### config.mk
export PLATFORM = ihp-sg13g2
export DESIGN_NAME = imem_loader
export DESIGN_NICKNAME = d
export VERILOG_FILES = /design/src/rtl/cpu_pkg.sv /design/src/rtl/imem_loader_word_assembler.sv /design/src/rtl/imem_loader.sv
export SDC_FILE = /design/constraint.sdc
export NUM_CORES = 1
export LEC_CHECK = 0
export BUFFER_PORTS_ARGS = -buffer_cell sg13g2_buf_2
export CAP_MARGIN = 0
export CORE_MARGIN = 22
export CORE_UTILIZATION = 40
export CTS_BUF_LIST = sg13g2_buf_2
export CTS_CLUSTER_DIAMETER = 80
export CTS_CLUSTER_SIZE = 7
export DETAILED_ROUTE_END_ITERATION = 16
export RECOVER_POWER = 100
export SETUP_SLACK_MARGIN = 0.05
export SLEW_MARGIN = 5
export SYNTH_ARGS = -nofsm -noshare
export SYNTH_HDL_FRONTEND = slang
export SYNTH_SLANG_ARGS = --single-unit
### constraint.sdc
create_clock -name clk -period 1.4 [get_ports clk]
set_input_delay 0.28 -clock clk [delete_from_list [all_inputs] [get_ports clk]]
set_output_delay 0.28 -clock clk [all_outputs]
set_load 0.005 [all_outputs]
### src/rtl/cpu_pkg.sv
// Shared definitions for the instruction-memory loader: loader FSM states and
// default instruction-memory geometry.
package cpu_pkg;

  localparam int IMEM_ADDR_W    = 10;
  localparam int IMEM_MAX_WORDS = 1024;

  typedef enum logic [2:0] {
    ST_IDLE,
    ST_LEN_HI,
    ST_LEN_LO,
    ST_DATA,
    ST_CHK,
    ST_DONE,
    ST_ERR
  } state_t;

  // States in which the byte stream is being consumed.
  function automatic logic is_loading(state_t s);
    return (s == ST_LEN_HI) || (s == ST_LEN_LO) || (s == ST_DATA) || (s == ST_CHK);
  endfunction

endpackage

### src/rtl/imem_loader_word_assembler.sv
// Packs a byte stream MSB-first into 32-bit words; word_valid pulses for one
// cycle after the fourth byte of each word is shifted in.
module word_assembler (
  input  logic        clk,
  input  logic        rst,
  input  logic        clr,
  input  logic        shift_en,
  input  logic [7:0]  din,
  output logic        last_byte,
  output logic        word_valid,
  output logic [31:0] word
);

  logic [1:0]  cnt;
  logic [23:0] sh;

  assign last_byte = (cnt == 2'd3);

  always_ff @(posedge clk or negedge rst) begin
    if (!rst) begin
      cnt        <= 2'd0;
      sh         <= 24'd0;
      word_valid <= 1'b0;
      word       <= 32'd0;
    end else begin
      word_valid <= 1'b0;
      if (clr) begin
        cnt <= 2'd0;
      end else if (shift_en) begin
        sh  <= {sh[15:0], din};
        cnt <= cnt + 2'd1;
        if (last_byte) begin
          word       <= {sh, din};
          word_valid <= 1'b1;
        end
      end
    end
  end

endmodule

### src/rtl/imem_loader.sv
// Loads a length-prefixed, XOR-checksummed program image from a byte stream
// into instruction memory and holds the CPU in reset until the image verifies.
module imem_loader
  import cpu_pkg::*;
#(
  parameter int ADDR_W    = IMEM_ADDR_W,
  parameter int MAX_WORDS = IMEM_MAX_WORDS
) (
  input  logic              clk,
  input  logic              rst,
  input  logic              start,
  input  logic              in_valid,
  input  logic [7:0]        in_data,
  output logic              in_ready,
  output logic              imem_we,
  output logic [ADDR_W-1:0] imem_addr,
  output logic [31:0]       imem_wdata,
  output logic              cpu_rst,
  output logic              done,
  output logic              err,
  output logic [ADDR_W:0]   words_loaded
);

  localparam logic [16:0] MAX_LEN = 17'(MAX_WORDS);

  state_t          state, state_next;
  logic [7:0]      chk;
  logic [7:0]      len_hi;
  logic [15:0]     len_reg;
  logic            accept;
  logic            load_start;
  logic            last_byte;
  logic [ADDR_W:0] words_inc;

  assign in_ready   = is_loading(state);
  assign accept     = in_valid & in_ready;
  assign load_start = start & ~is_loading(state);
  assign words_inc  = words_loaded + 1'b1;

  word_assembler u_asm (
    .clk       (clk),
    .rst       (rst),
    .clr       (load_start),
    .shift_en  (accept && (state == ST_DATA)),
    .din       (in_data),
    .last_byte (last_byte),
    .word_valid(imem_we),
    .word      (imem_wdata)
  );

  always_comb begin
    state_next = state;
    case (state)
      ST_IDLE, ST_DONE, ST_ERR: begin
        if (start) state_next = ST_LEN_HI;
      end
      ST_LEN_HI: begin
        if (accept) state_next = ST_LEN_LO;
      end
      ST_LEN_LO: begin
        if (accept) begin
          if ({1'b0, len_hi, in_data} > MAX_LEN) state_next = ST_ERR;
          else if ({len_hi, in_data} == 16'd0)   state_next = ST_CHK;
          else                                   state_next = ST_DATA;
        end
      end
      ST_DATA: begin
        if (accept && last_byte && (16'(words_inc) == len_reg)) state_next = ST_CHK;
      end
      ST_CHK: begin
        if (accept) state_next = (in_data == chk) ? ST_DONE : ST_ERR;
      end
      default: state_next = ST_IDLE;
    endcase
  end

  // Status outputs are registered from the next state so they change together
  // with the state they describe.
  always_ff @(posedge clk or negedge rst) begin
    if (!rst) begin
      state        <= ST_IDLE;
      cpu_rst      <= 1'b1;
      done         <= 1'b0;
      err          <= 1'b0;
      chk          <= 8'd0;
      len_hi       <= 8'd0;
      len_reg      <= 16'd0;
      words_loaded <= '0;
      imem_addr    <= '0;
    end else begin
      state   <= state_next;
      cpu_rst <= (state_next != ST_DONE);
      done    <= (state_next == ST_DONE);
      err     <= (state_next == ST_ERR);
      if (load_start) begin
        chk          <= 8'd0;
        words_loaded <= '0;
      end else if (accept) begin
        if (state != ST_CHK)    chk     <= chk ^ in_data;
        if (state == ST_LEN_HI) len_hi  <= in_data;
        if (state == ST_LEN_LO) len_reg <= {len_hi, in_data};
        if ((state == ST_DATA) && last_byte) begin
          imem_addr    <= words_loaded[ADDR_W-1:0];
          words_loaded <= words_inc;
        end
      end
    end
  end

endmodule

# After elaboration in Yosys (flattened, before gate mapping)
# Index checks and enable logic that the tools add are counted.
# totals
out_inout_bits	58
memories	0
reg_bits	118
ramBits	0
input_bits	12
romBits	0
latch_bits	0
# op_classes
n_lt_le_gt_ge	1
multipliers	0
bitwise_logic	5
add_sub_neg	2
shifts	0
n_mux	20
n_eq_ne	13
reduce_logical	21
div	0
# op_table
cell	count
11-bit two-way mux	3
8-bit two-way mux	3
3-bit two-way mux	7
11-bit by 16-bit == test with 1-bit output	1
16-bit by 11-bit greater-than comparator with 1-bit output, second input constant	1
16-bit zero test	1
3-bit == test, second input constant	5
3-bit one-hot mux with 5 select lines	1
3-bit AND reduction	4
11-bit by 1-bit adder with 11-bit output, second input constant	1
8-bit == test	1
2-bit nonzero test	4
8-bit XOR	1
3-bit by 2-bit == test with 1-bit output, second input constant	2
2-bit two-way mux	3
3-bit != test, second input constant	2
2-bit AND reduction	3
1-bit logical AND	4
3-bit by 1-bit == test with 1-bit output, second input constant	1
3-bit zero test	1
1-bit logical OR	3
1-bit two-way mux	3
3-bit OR reduction	1
2-bit by 1-bit adder with 2-bit output, second input constant	1
3 further kinds	5

# Logic depth before layout (Yosys ltp)
# Gate-level depths: netlist of run 1.
# depth
word_depth	10
depth_mapped	10

# By module
# A second synthesis of run 1 with hierarchy kept.
# hier_totals
hier_cells	421
hier_area_um2	9716.0
# by_module_without_submodules
mod	area_each_um2	n_inst	cells_per_inst
imem_loader	5526.6	1	291
word_assembler	4189.4	1	130

# Worst setup path after synthesis of run 1
# OpenSTA, ideal clock, no wires.
# synth_timing
path_kind	register to register
from	register words_loaded[6]
to	register cpu_rst
path_stages_with_launch	8
setup_slack_ps	-78
t_arrival_ps	1351
setup_ps	127
path_cell_list	dfrbpq_1 > buf_4 > nand4_1 > nor3_2 > mux2_1 > a221oi_1 > nand4_1 > a21oi_1
# synth_between
elab_chain_cells	6
# synth_rtl
element	line_no	source
start, declared	imem_loader.sv:21	output logic [ADDR_W:0] words_loaded
start signal, assigned	imem_loader.sv:104	words_loaded <= words_inc;
11-bit by 1-bit adder with 11-bit output	imem_loader.sv:38	assign words_inc = words_loaded + 1'b1;
11-bit by 16-bit == test with 1-bit output	imem_loader.sv:68	if (accept && last_byte && (16'(words_inc) == len_reg)) state_next = ST_CHK;
1-bit logical AND	imem_loader.sv:68	
3-bit two-way mux	imem_loader.sv:68	
3-bit one-hot mux with 5 select lines	imem_loader.sv:53	case (state)
3-bit != test	imem_loader.sv:92	cpu_rst <= (state_next != ST_DONE);
end signal, assigned	imem_loader.sv:92	
end, declared	imem_loader.sv:18	output logic cpu_rst,
# Every way passes these cells.
# A chain may end at the register's enable or synchronous reset.

# Final worst setup path of run 1
# layout_timing
from	register words_loaded[5]
to	register cpu_rst
# The elaborated chain is that of the path after synthesis.

==> results.toml, run 1 <==
[logic_synthesis]
yosys.area.top_type = "dfrbpq_1"
synth_seq_cells = 118
synth.area.top_cells = "dfrbpq_1 (58%), mux2_1 (16%), o21ai_1 (4.2%), nor2_1 (1.8%), buf_1 (1.7%)"
synth_cells = 461
synth_top_area_share_pct = 58.5
ys_warn_count = 1
syn_nets = 473
syn_area_um2 = 9890
ys_types = 33
ys_seq_area_share_pct = 58.5
avgSynthCellArea_um2 = 21.5

[worst_hold_path]
min_path_cells = 2
holdCritPathClass = "input pin to flop"

[critical_path]
critPathKind = "flop to flop"
end_kind = "flop"
crit_required_ps = 1690
worstPathArrival_ps = 1720
path_common_cell = "nand4_1"
crit_slowest_cell = "dfrbpq_2"
cp-start-kind = "flop"
worstPathMaxFanout = 4
cpPeakStageDelay_ps = 200
reg2reg_depth = 7
crit_path_cell_trace = "nand4_1, nor3_2, mux2_1, a221oi_1, nand4_1, buf_2, a21oi_2"

[sta]
slew_violations = 0
rsz0062_at_grt = "true"
maxSlewHeadroom_pct = 88.6
tightest_slew_ps = 285
tns_ps = -110
finalWorstSetupSlack_ps = -39.5
hold_ws_ps = 100
min_period_over_period_pct = 103
drv_fanout = 1
finalHoldViolations = 0
fmax_mhz = 695
setup_violations = 4
finClkSkew_ps = 15.2
finalCriticalPeriod_ps = 1440

[power]
power_frac_comb_pct = 16.3
p_sw_mw = 1.80
power-per-cell-area_nw_per_um2 = 779
power.share.clock_pct = 18.0
power.leakage_nw = 866
p_total_mw = 8.80
power_switching_share_pct = 20.4
seq_power_share_pct = 65.7
peakVddDrop_mv = 5.12
intPower_mw = 7.01

[outcome]
failed_checks = "max-fanout violations, negative setup slack"
outcome = "complete, but fails checks"

[clock_tree]
clock_latency_ps = 420
clk_pin_slew_worst_paths_ps = 50
clock-sinks = 118
htree_levels = 5
cts_tree = "built"
root_buffer = "buf_2"
numCtsBuffers = 49
clock_path_buffers = 3
hold_buffers = 0

[detailed_routing]
dr.first_iter.drc_count = 183
ant_nets = 0
vias_per_cell = 6.25
metal2_length_um = 10400
drc = 0
wl_metal3_um = 8070
metal4WireLength_um = 512
routedWlPerCell_um = 29.5
drt_first_pass_iters = 4
vias = 4030
drt_wl_total_um = 19000

[place]
gp_congestion = 0.471
io_buffers = 69
dpl_worst_slack_ps = -57.7
place_inst = 577
hpwl_um = 14200
dpl_cell_area_um2 = 10800

[global_route]
grtUsageTotal_pct = 6.37
gr-usage-metal2_pct = 16.7
grt_pass1_wl_um = 28800
grt_max_degree = 17
antenna_found_initial = 0
metal4_usage_pct = 0.178
grt_pass1_vias = 4106
busiest_layer = "Metal2"
grt_overflow_total = 0
gr-usage-metal3_pct = 9.45

[layout]
regArea_um2 = 5790
multi_input_area_um2 = 3680
num_antenna_cells = 0
largest_reg_flops = 32
fin_area_um2 = 11300
fin_cells = 645
area_growth_pct = 14.2
nets = 649
n_fill_cell = 1451
drive_above_1_share_pct = 14.3
fin_util_pct = 46.4

[run]
drv_cap = 0

[floorplan]
std_cell_rows = 41
pin_count = 70
die_area_um2 = 40500
die_w_um = 201
start_util_pct = 40.7
core_area_um2 = 24300
die_h_um = 201
well_tap_count = 0
-- worst max-delay path: cells and delay by family (launching register included) --
family,cells,cell delay [ps]
muxes,1,200
buffers and inverters,1,140
and+or+nand+nor,3,520
DFF,1,200
AOI/OAI and AO/OA,2,260
-- synth_stat cells --
cell,n
nand4_1,6
inv_4,1
mux2_1,88
nor4_1,10
xnor2_1,9
nor2_2,2
nor3_2,1
buf_4,3
nor3_1,3
buf_16,1
or3_1,1
a22oi_1,3
a21oi_1,14
a221oi_1,3
dfrbpq_1,118
nand2_1,14
xor2_1,10
nor2b_1,8
buf_2,9
and4_1,5
nand3_1,13
nand2b_1,15
and2_1,5
a21o_1,3
or2_1,2
nand3b_1,3
o21ai_1,46
buf_1,23
inv_1,9
nor4_2,1
buf_8,3
nor2_1,25
and3_1,4
-- power groups by stage --
stage | logic, mW | clock network (mW) | registers, mW
after floorplan | 0.913 | 0 | 5.78
after global placement | 1.57 | 0 | 5.83
after detailed placement | 1.58 | 0 | 5.86
after CTS | 1.60 | 1.61 | 5.80
after global routing | 1.60 | 1.77 | 5.84
final | 1.44 | 1.59 | 5.78
-- worst paths after layout --
| check | start | end | slack [ps] |
|---|---|---|---|
| setup / recovery | words_loaded[5]$_DFFE_PN0P_ | cpu_rst$_DFF_PN1_ | -40 |
| hold / removal | in_data[6] | len_hi[6]$_DFFE_PN0P_ | 100 |
| setup reg to reg | words_loaded[5]$_DFFE_PN0P_ | cpu_rst$_DFF_PN1_ | -40 |
| hold reg to reg | imem_addr[8]$_DFFE_PN0P_ | imem_addr[8]$_DFFE_PN0P_ | 290 |
| max in group asynchronous | rst | imem_addr[1]$_DFFE_PN0P_ | 690 |
| min in group asynchronous | rst | u_asm.sh[10]$_DFFE_PN0P_ | 190 |
-- layout by cell type (no fill, tap or decap), drive strengths merged, types with 5 or more instances in the layout --
cell / instances
mux2: 88
nand2: 14
xor2: 10
nand4: 6
xnor2: 9
dfrbpq: 118
a21oi: 14
buf: 213
nor4: 11
nand2b: 15
and4: 5
nor2b: 8
o21ai: 46
nand3: 13
inv: 20
and2: 5
nor2: 27
-- cells by family after synthesis --
kind of cell              share of synthesized area (%)
buffers and inverters                              4.73
xor gates and xnor gates                           2.79
muxes                                              16.1
DFF                                                58.5
and+or+nand+nor                                    11.2
AOI/OAI and AO/OA                                  6.66
-- layout make-up --
type | count | area share (%)
multi-input combinational | 294 | 32.6
sequential | 118 | 51.3
inverter | 10 | 0.482
timing repair buffer | 164 | 11.3
clock buffer | 49 | 3.94
clock inverter | 10 | 0.482
-- layer usage --
metal   vias up  part of all wire, %
Metal1     2068                    -
Metal2     1862                   55
Metal5        -                    0
Metal3      100                   42
Metal4        0                  2.7
-- timing repair --
item	4_1_cts	5_1_grt
gates resized for setup	9	12
cloned	0	0
endpoints found under the setup margin	8	47
pin swaps	6	8
setup buffers	5	5
Note: power is estimated with default switching activity, not from simulation.
==> run 2, diff against run 1 <==
Settings changed: REMOVE_ABC_BUFFERS from default to 1, TNS_END_PERCENT from default to 1.
==> run 2 against run 1 <==
The run still ends with max-fanout violations, negative setup slack unresolved. First-iteration DRC count increased by 35%. Power increased by 0.36%. Register-to-register slack improved by 40 ps. Clock power about the same. Critical path depth increased by 2. Count of clock-buffer cells in the layout unchanged. Fmax increased by 2.8%. Largest power group unchanged.
==> results.toml, run 2 (synthesis results as in run 1) <==
[outcome]
outcome = "complete, but fails checks"
failed_checks = "max-fanout violations, negative setup slack"

[global_route]
grt_max_degree = 17
grt_overflow_total = 0
grtUsageTotal_pct = 6.47
antenna_found_initial = 0
grt_pass1_wl_um = 29300
grt_pass1_vias = 4376

[layout]
mostFrequentLayoutCells = "buf_1 (139), dfrbpq_1 (112), mux2_1 (88)"
fin_cells = 652
fin_util_pct = 46.8
layout_commonest_cell = "buf_1"
multi_input_area_um2 = 3670
area_growth_pct = 15.1
largest_reg_flops = 32
num_antenna_cells = 0
regArea_um2 = 5790
n_fill_cell = 1451
fin_area_um2 = 11400
drive_above_1_share_pct = 14.7
nets = 656

[sta]
finalWorstSetupSlack_ps = -0.0233
min_period_over_period_pct = 100
finalCriticalPeriod_ps = 1400
tns_ps = -0.0233
maxSlewHeadroom_pct = 89.1
hold_ws_ps = 66.1
finClkSkew_ps = 16.9
fmax_mhz = 714
rsz0062_at_grt = "true"
tightest_slew_ps = 274
slew_violations = 0
drv_fanout = 1
setup_violations = 1
finalHoldViolations = 0

[clock_tree]
clock-sinks = 118
clock_latency_ps = 440
clock_path_buffers = 3
htree_levels = 5
hold_buffers = 0
cts_tree = "built"
clk_pin_slew_worst_paths_ps = 50
numCtsBuffers = 49
root_buffer = "buf_2"

[place]
dpl_cell_area_um2 = 11000
gp_congestion = 0.491
place_inst = 590
dpl_worst_slack_ps = -62.6
io_buffers = 69
hpwl_um = 14000

[critical_path]
crit-reg2reg-capture = "done$_DFF_PN0_"
reg2reg_depth = 9
worstPathArrival_ps = 1710
r2r_slack_ps = -0.02
crit_start = "words_loaded[4]$_DFFE_PN0P_"
critPathKind = "flop to flop"
worstPathMaxFanout = 8
r2r_start = "words_loaded[4]$_DFFE_PN0P_"
cp-start-kind = "flop"
end_kind = "flop"
crit_required_ps = 1710

[power]
power-per-cell-area_nw_per_um2 = 776
power_frac_comb_pct = 16.9
peakVddDrop_mv = 5.76
p_total_mw = 8.83
power.leakage_nw = 862
seq_power_share_pct = 65.1
power.share.clock_pct = 18.0
power_switching_share_pct = 20.2
p_sw_mw = 1.79
intPower_mw = 7.05

[detailed_routing]
routedWlPerCell_um = 28.8
ant_nets = 0
dr.first_iter.drc_count = 247
drt_first_pass_iters = 4
drt_wl_total_um = 18800
vias_per_cell = 6.11
vias = 3986
drc = 0

[worst_hold_path]
min_path_cells = 3
min_to = "chk[2]$_DFFE_PN0P_"
hold_start = "in_data[2]"
holdCritPathClass = "input pin to flop"

[floorplan]
core_area_um2 = 24300
start_util_pct = 40.7
die_h_um = 201
die_area_um2 = 40500
std_cell_rows = 41
die_w_um = 201
well_tap_count = 0
pin_count = 70

[run]
drv_cap = 0
[run 2: cell types whose count changed in the layout (fill, tap and decap cells not counted), moves of 2 or more]
cell     change
a21oi_1      +2
a21oi_2      -2
buf_2        +2
buf_4        +2
buf_8        +2
[run 2: area by class of cell]
| cell class | count | area share, % |
|---|---|---|
| inverters | 10 | 0.478 |
| clock buffers | 49 | 3.90 |
| repair buffers | 171 | 12.1 |
| multi-input cells | 294 | 32.2 |
| flip-flops and latches | 118 | 50.9 |
| clock inverters | 10 | 0.478 |
[run 2: worst max path at each step]
stage | end | cells after the start | slack [ps]
after CTS | err$_DFF_PN0_ | 7 | 2
after detailed placement | words_loaded[6]$_DFFE_PN0P_ | 8 | -60
after floorplan | words_loaded[7]$_DFFE_PN0P_ | 7 | -1460
final | done$_DFF_PN0_ | 9 | -0.02
after global placement | words_loaded[5]$_DFFE_PN0P_ | 8 | -50
after global routing | state[1]$_DFF_PN0_ | 7 | -140
[run 2: what timing repair did]
| action | in CTS | in global routing |
|---|---|---|
| pin swaps | 10 | 3 |
| setup buffers | 3 | 0 |
| hold endpoints to repair | 0 | 0 |
| resized for setup | 12 | 6 |
| endpoints found under the setup margin | 47 | 25 |
[run 2: critical path, stage by stage (launching register included)]
cell and delay [ps]:
dfrbpq_1 190, buf_2 120, nand4_1 190, buf_1 110, nor2_1 100, xnor2_1 80
a22oi_1 130, nand4_1 140, buf_4 120, a21oi_1 70
[run 2: power groups by stage]
stage,clock network (mW),registers [mW],logic (mW)
after detailed placement,0,5.83,1.64
after global placement,0,5.81,1.62
after floorplan,0,5.80,0.849
after global routing,1.80,5.82,1.67
final,1.59,5.75,1.49
after CTS,1.61,5.78,1.66
[run 2: metal layers]
layer,global-route usage (%),wire length (um),vias to the layer above
Metal5,0,0,-
Metal2,16.2,10200,1876
Metal3,10.3,8440,37
Metal4,0,166,0
Metal1,-,-,2073
==> run 3, diff against run 2 <==
Settings changed: BUFFER_PORTS_ARGS -buffer_cell sg13g2_buf_2 to default, DONT_BUFFER_PORTS from default to 1, PLACE_DENSITY from default to 0.63.
==> run 3 against run 2 <==
The flow finishes with violations (negative hold slack, max-fanout violations, negative setup slack). Worst setup slack worse by 100 ps. First-iteration DRC count decreased by 45%. Critical path depth grew 1.
==> results.toml, run 3 (synthesis results as in run 1) <==
[outcome]
outcome = "complete, but fails checks"
failed_checks = "negative hold slack, max-fanout violations, negative setup slack"

[sta]
finalHoldViolations = 5
setup_violations = 24
maxSlewHeadroom_pct = 83.5
hold_ws_ps = -5.37
fmax_mhz = 667
finalWorstSetupSlack_ps = -100
min_period_over_period_pct = 107
rsz0062_at_grt = "true"
tightest_slew_ps = 415
slew_violations = 0
finClkSkew_ps = 20.1
finalCriticalPeriod_ps = 1500
drv_fanout = 2

[detailed_routing]
drt_first_pass_iters = 4
drc = 0
metal2_length_um = 10100
vias_per_cell = 6.60
wl_metal3_um = 8060
dr.first_iter.drc_count = 137
vias = 3704
routedWlPerCell_um = 33.1
ant_nets = 0
metal4WireLength_um = 446
drt_wl_total_um = 18600

[layout]
regArea_um2 = 5790
largest_reg_flops = 32
layout_commonest_cell = "dfrbpq_1"
drive_above_1_share_pct = 14.3
area_growth_pct = 9.30
multi_input_area_um2 = 3670
n_fill_cell = 1429
nets = 565
fin_area_um2 = 10800
mostFrequentLayoutCells = "dfrbpq_1 (114), mux2_1 (88), buf_2 (61)"
num_antenna_cells = 0
fin_util_pct = 44.4

[clock_tree]
clock-sinks = 118
htree_levels = 5
clock_path_buffers = 3
clk_pin_slew_worst_paths_ps = 50
numCtsBuffers = 49
root_buffer = "buf_2"
cts_tree = "built"
clock_latency_ps = 420

[critical_path]
cpPeakStageDelay_ps = 210
crit_slowest_cell = "dfrbpq_2"
end_kind = "flop"
path_common_cell = "buf_1"
cp-start-kind = "flop"
r2r_slack_ps = -100
critPathKind = "flop to flop"
worstPathArrival_ps = 1790
worstPathMaxFanout = 5
crit_path_cell_trace = "buf_1, nand4_1, buf_1, nor2_2, buf_1, nand3_1, a22oi_1, nand4_1, buf_4, a21oi_1"
crit_required_ps = 1690

[power]
peakVddDrop_mv = 6.71
power.leakage_nw = 903
power-per-cell-area_nw_per_um2 = 791

[run]
drv_cap = 0

[floorplan]
die_h_um = 201
std_cell_rows = 41
core_area_um2 = 24300
die_w_um = 201
well_tap_count = 0
pin_count = 70
start_util_pct = 40.7
die_area_um2 = 40500

[global_route]
grt_max_degree = 108
grtUsageTotal_pct = 6.34
antenna_found_initial = 0
grt_pass1_vias = 3986
grt_overflow_total = 0
grt_pass1_wl_um = 28700

[place]
gp_congestion = 0.485
hpwl_um = 12300
io_buffers = 0
dpl_cell_area_um2 = 10000

[worst_hold_path]
holdCritPathClass = "input pin to asynchronous set/reset pin"
## run 3: changes by cell type in the layout (fill, tap and decap cells not counted), sizes merged
cell and delta:
buf -106, dlygate4sd3 +15
## run 3: path summary, 6_finish.rpt
path,from,end,cells past startpoint
setup / recovery,words_loaded[3]$_DFFE_PN0P_,cpu_rst$_DFF_PN1_,10
hold / removal,rst,len_hi[3]$_DFFE_PN0P_,0
max in group asynchronous,rst,u_asm.word[8]$_DFFE_PN0P_,1
hold reg to reg,u_asm.cnt[1]$_DFFE_PN0P_,u_asm.cnt[1]$_DFFE_PN0P_,2
min in group clk,in_data[0],chk[0]$_DFFE_PN0P_,3
setup reg to reg,words_loaded[3]$_DFFE_PN0P_,cpu_rst$_DFF_PN1_,10
## run 3: per-stage QoR
step / power (mW) / TNS [ps] / setup WS, ps / std cells
2_1_floorplan: 6.65 / -62620 / -1460 / 422
3_3_place_gp: 6.94 / -3.20 / -2.56 / 483
4_1_cts: 8.61 / -469 / -110 / 558
6_report: 8.55 / -759 / -100 / 561
5_1_grt: 8.96 / -4190 / -238 / 561
3_5_place_dp: 6.99 / -544 / -108 / 483
## run 3: final cells by class
cell class	instances	area share [%]
clock buffer	49	4.11
sequential	118	53.6
multi-input combinational	294	33.9
timing repair buffer	80	7.34
clock inverter	10	0.504
inverter	10	0.554
## run 3: power breakdown
group	internal (mW)	total, mW	switching [mW]
Clock	0.706	1.59	0.880
Sequential	5.50	5.85	0.350
Combinational	0.664	1.12	0.451
## run 3: metal layers
metal   vias to the layer above  global-route usage [%]  share of wire [%]
Metal1                     1892                       -                  -
Metal2                     1743                    16.0                 54
Metal3                       69                    9.95                 43
Metal4                        0                   0.134                2.4
Metal5                        -                       0                  0
## run 3: timing repair
| item | CTS | global route |
|---|---|---|
| hold buffers | 13 | 2 |
| endpoints found under the hold margin | 41 | 15 |
| pin swaps | 13 | 7 |
| setup buffers | 3 | 1 |
| setup endpoints to repair | 50 | 69 |
| resized for setup | 13 | 7 |
## run 3: critical path, delay by kind of cell (launching register included)
family,cells,cell delay (ps)
buffers and inverters,4,490
and+or+nand+nor,4,480
DFF,1,210
AOI/OAI and AO/OA,2,200
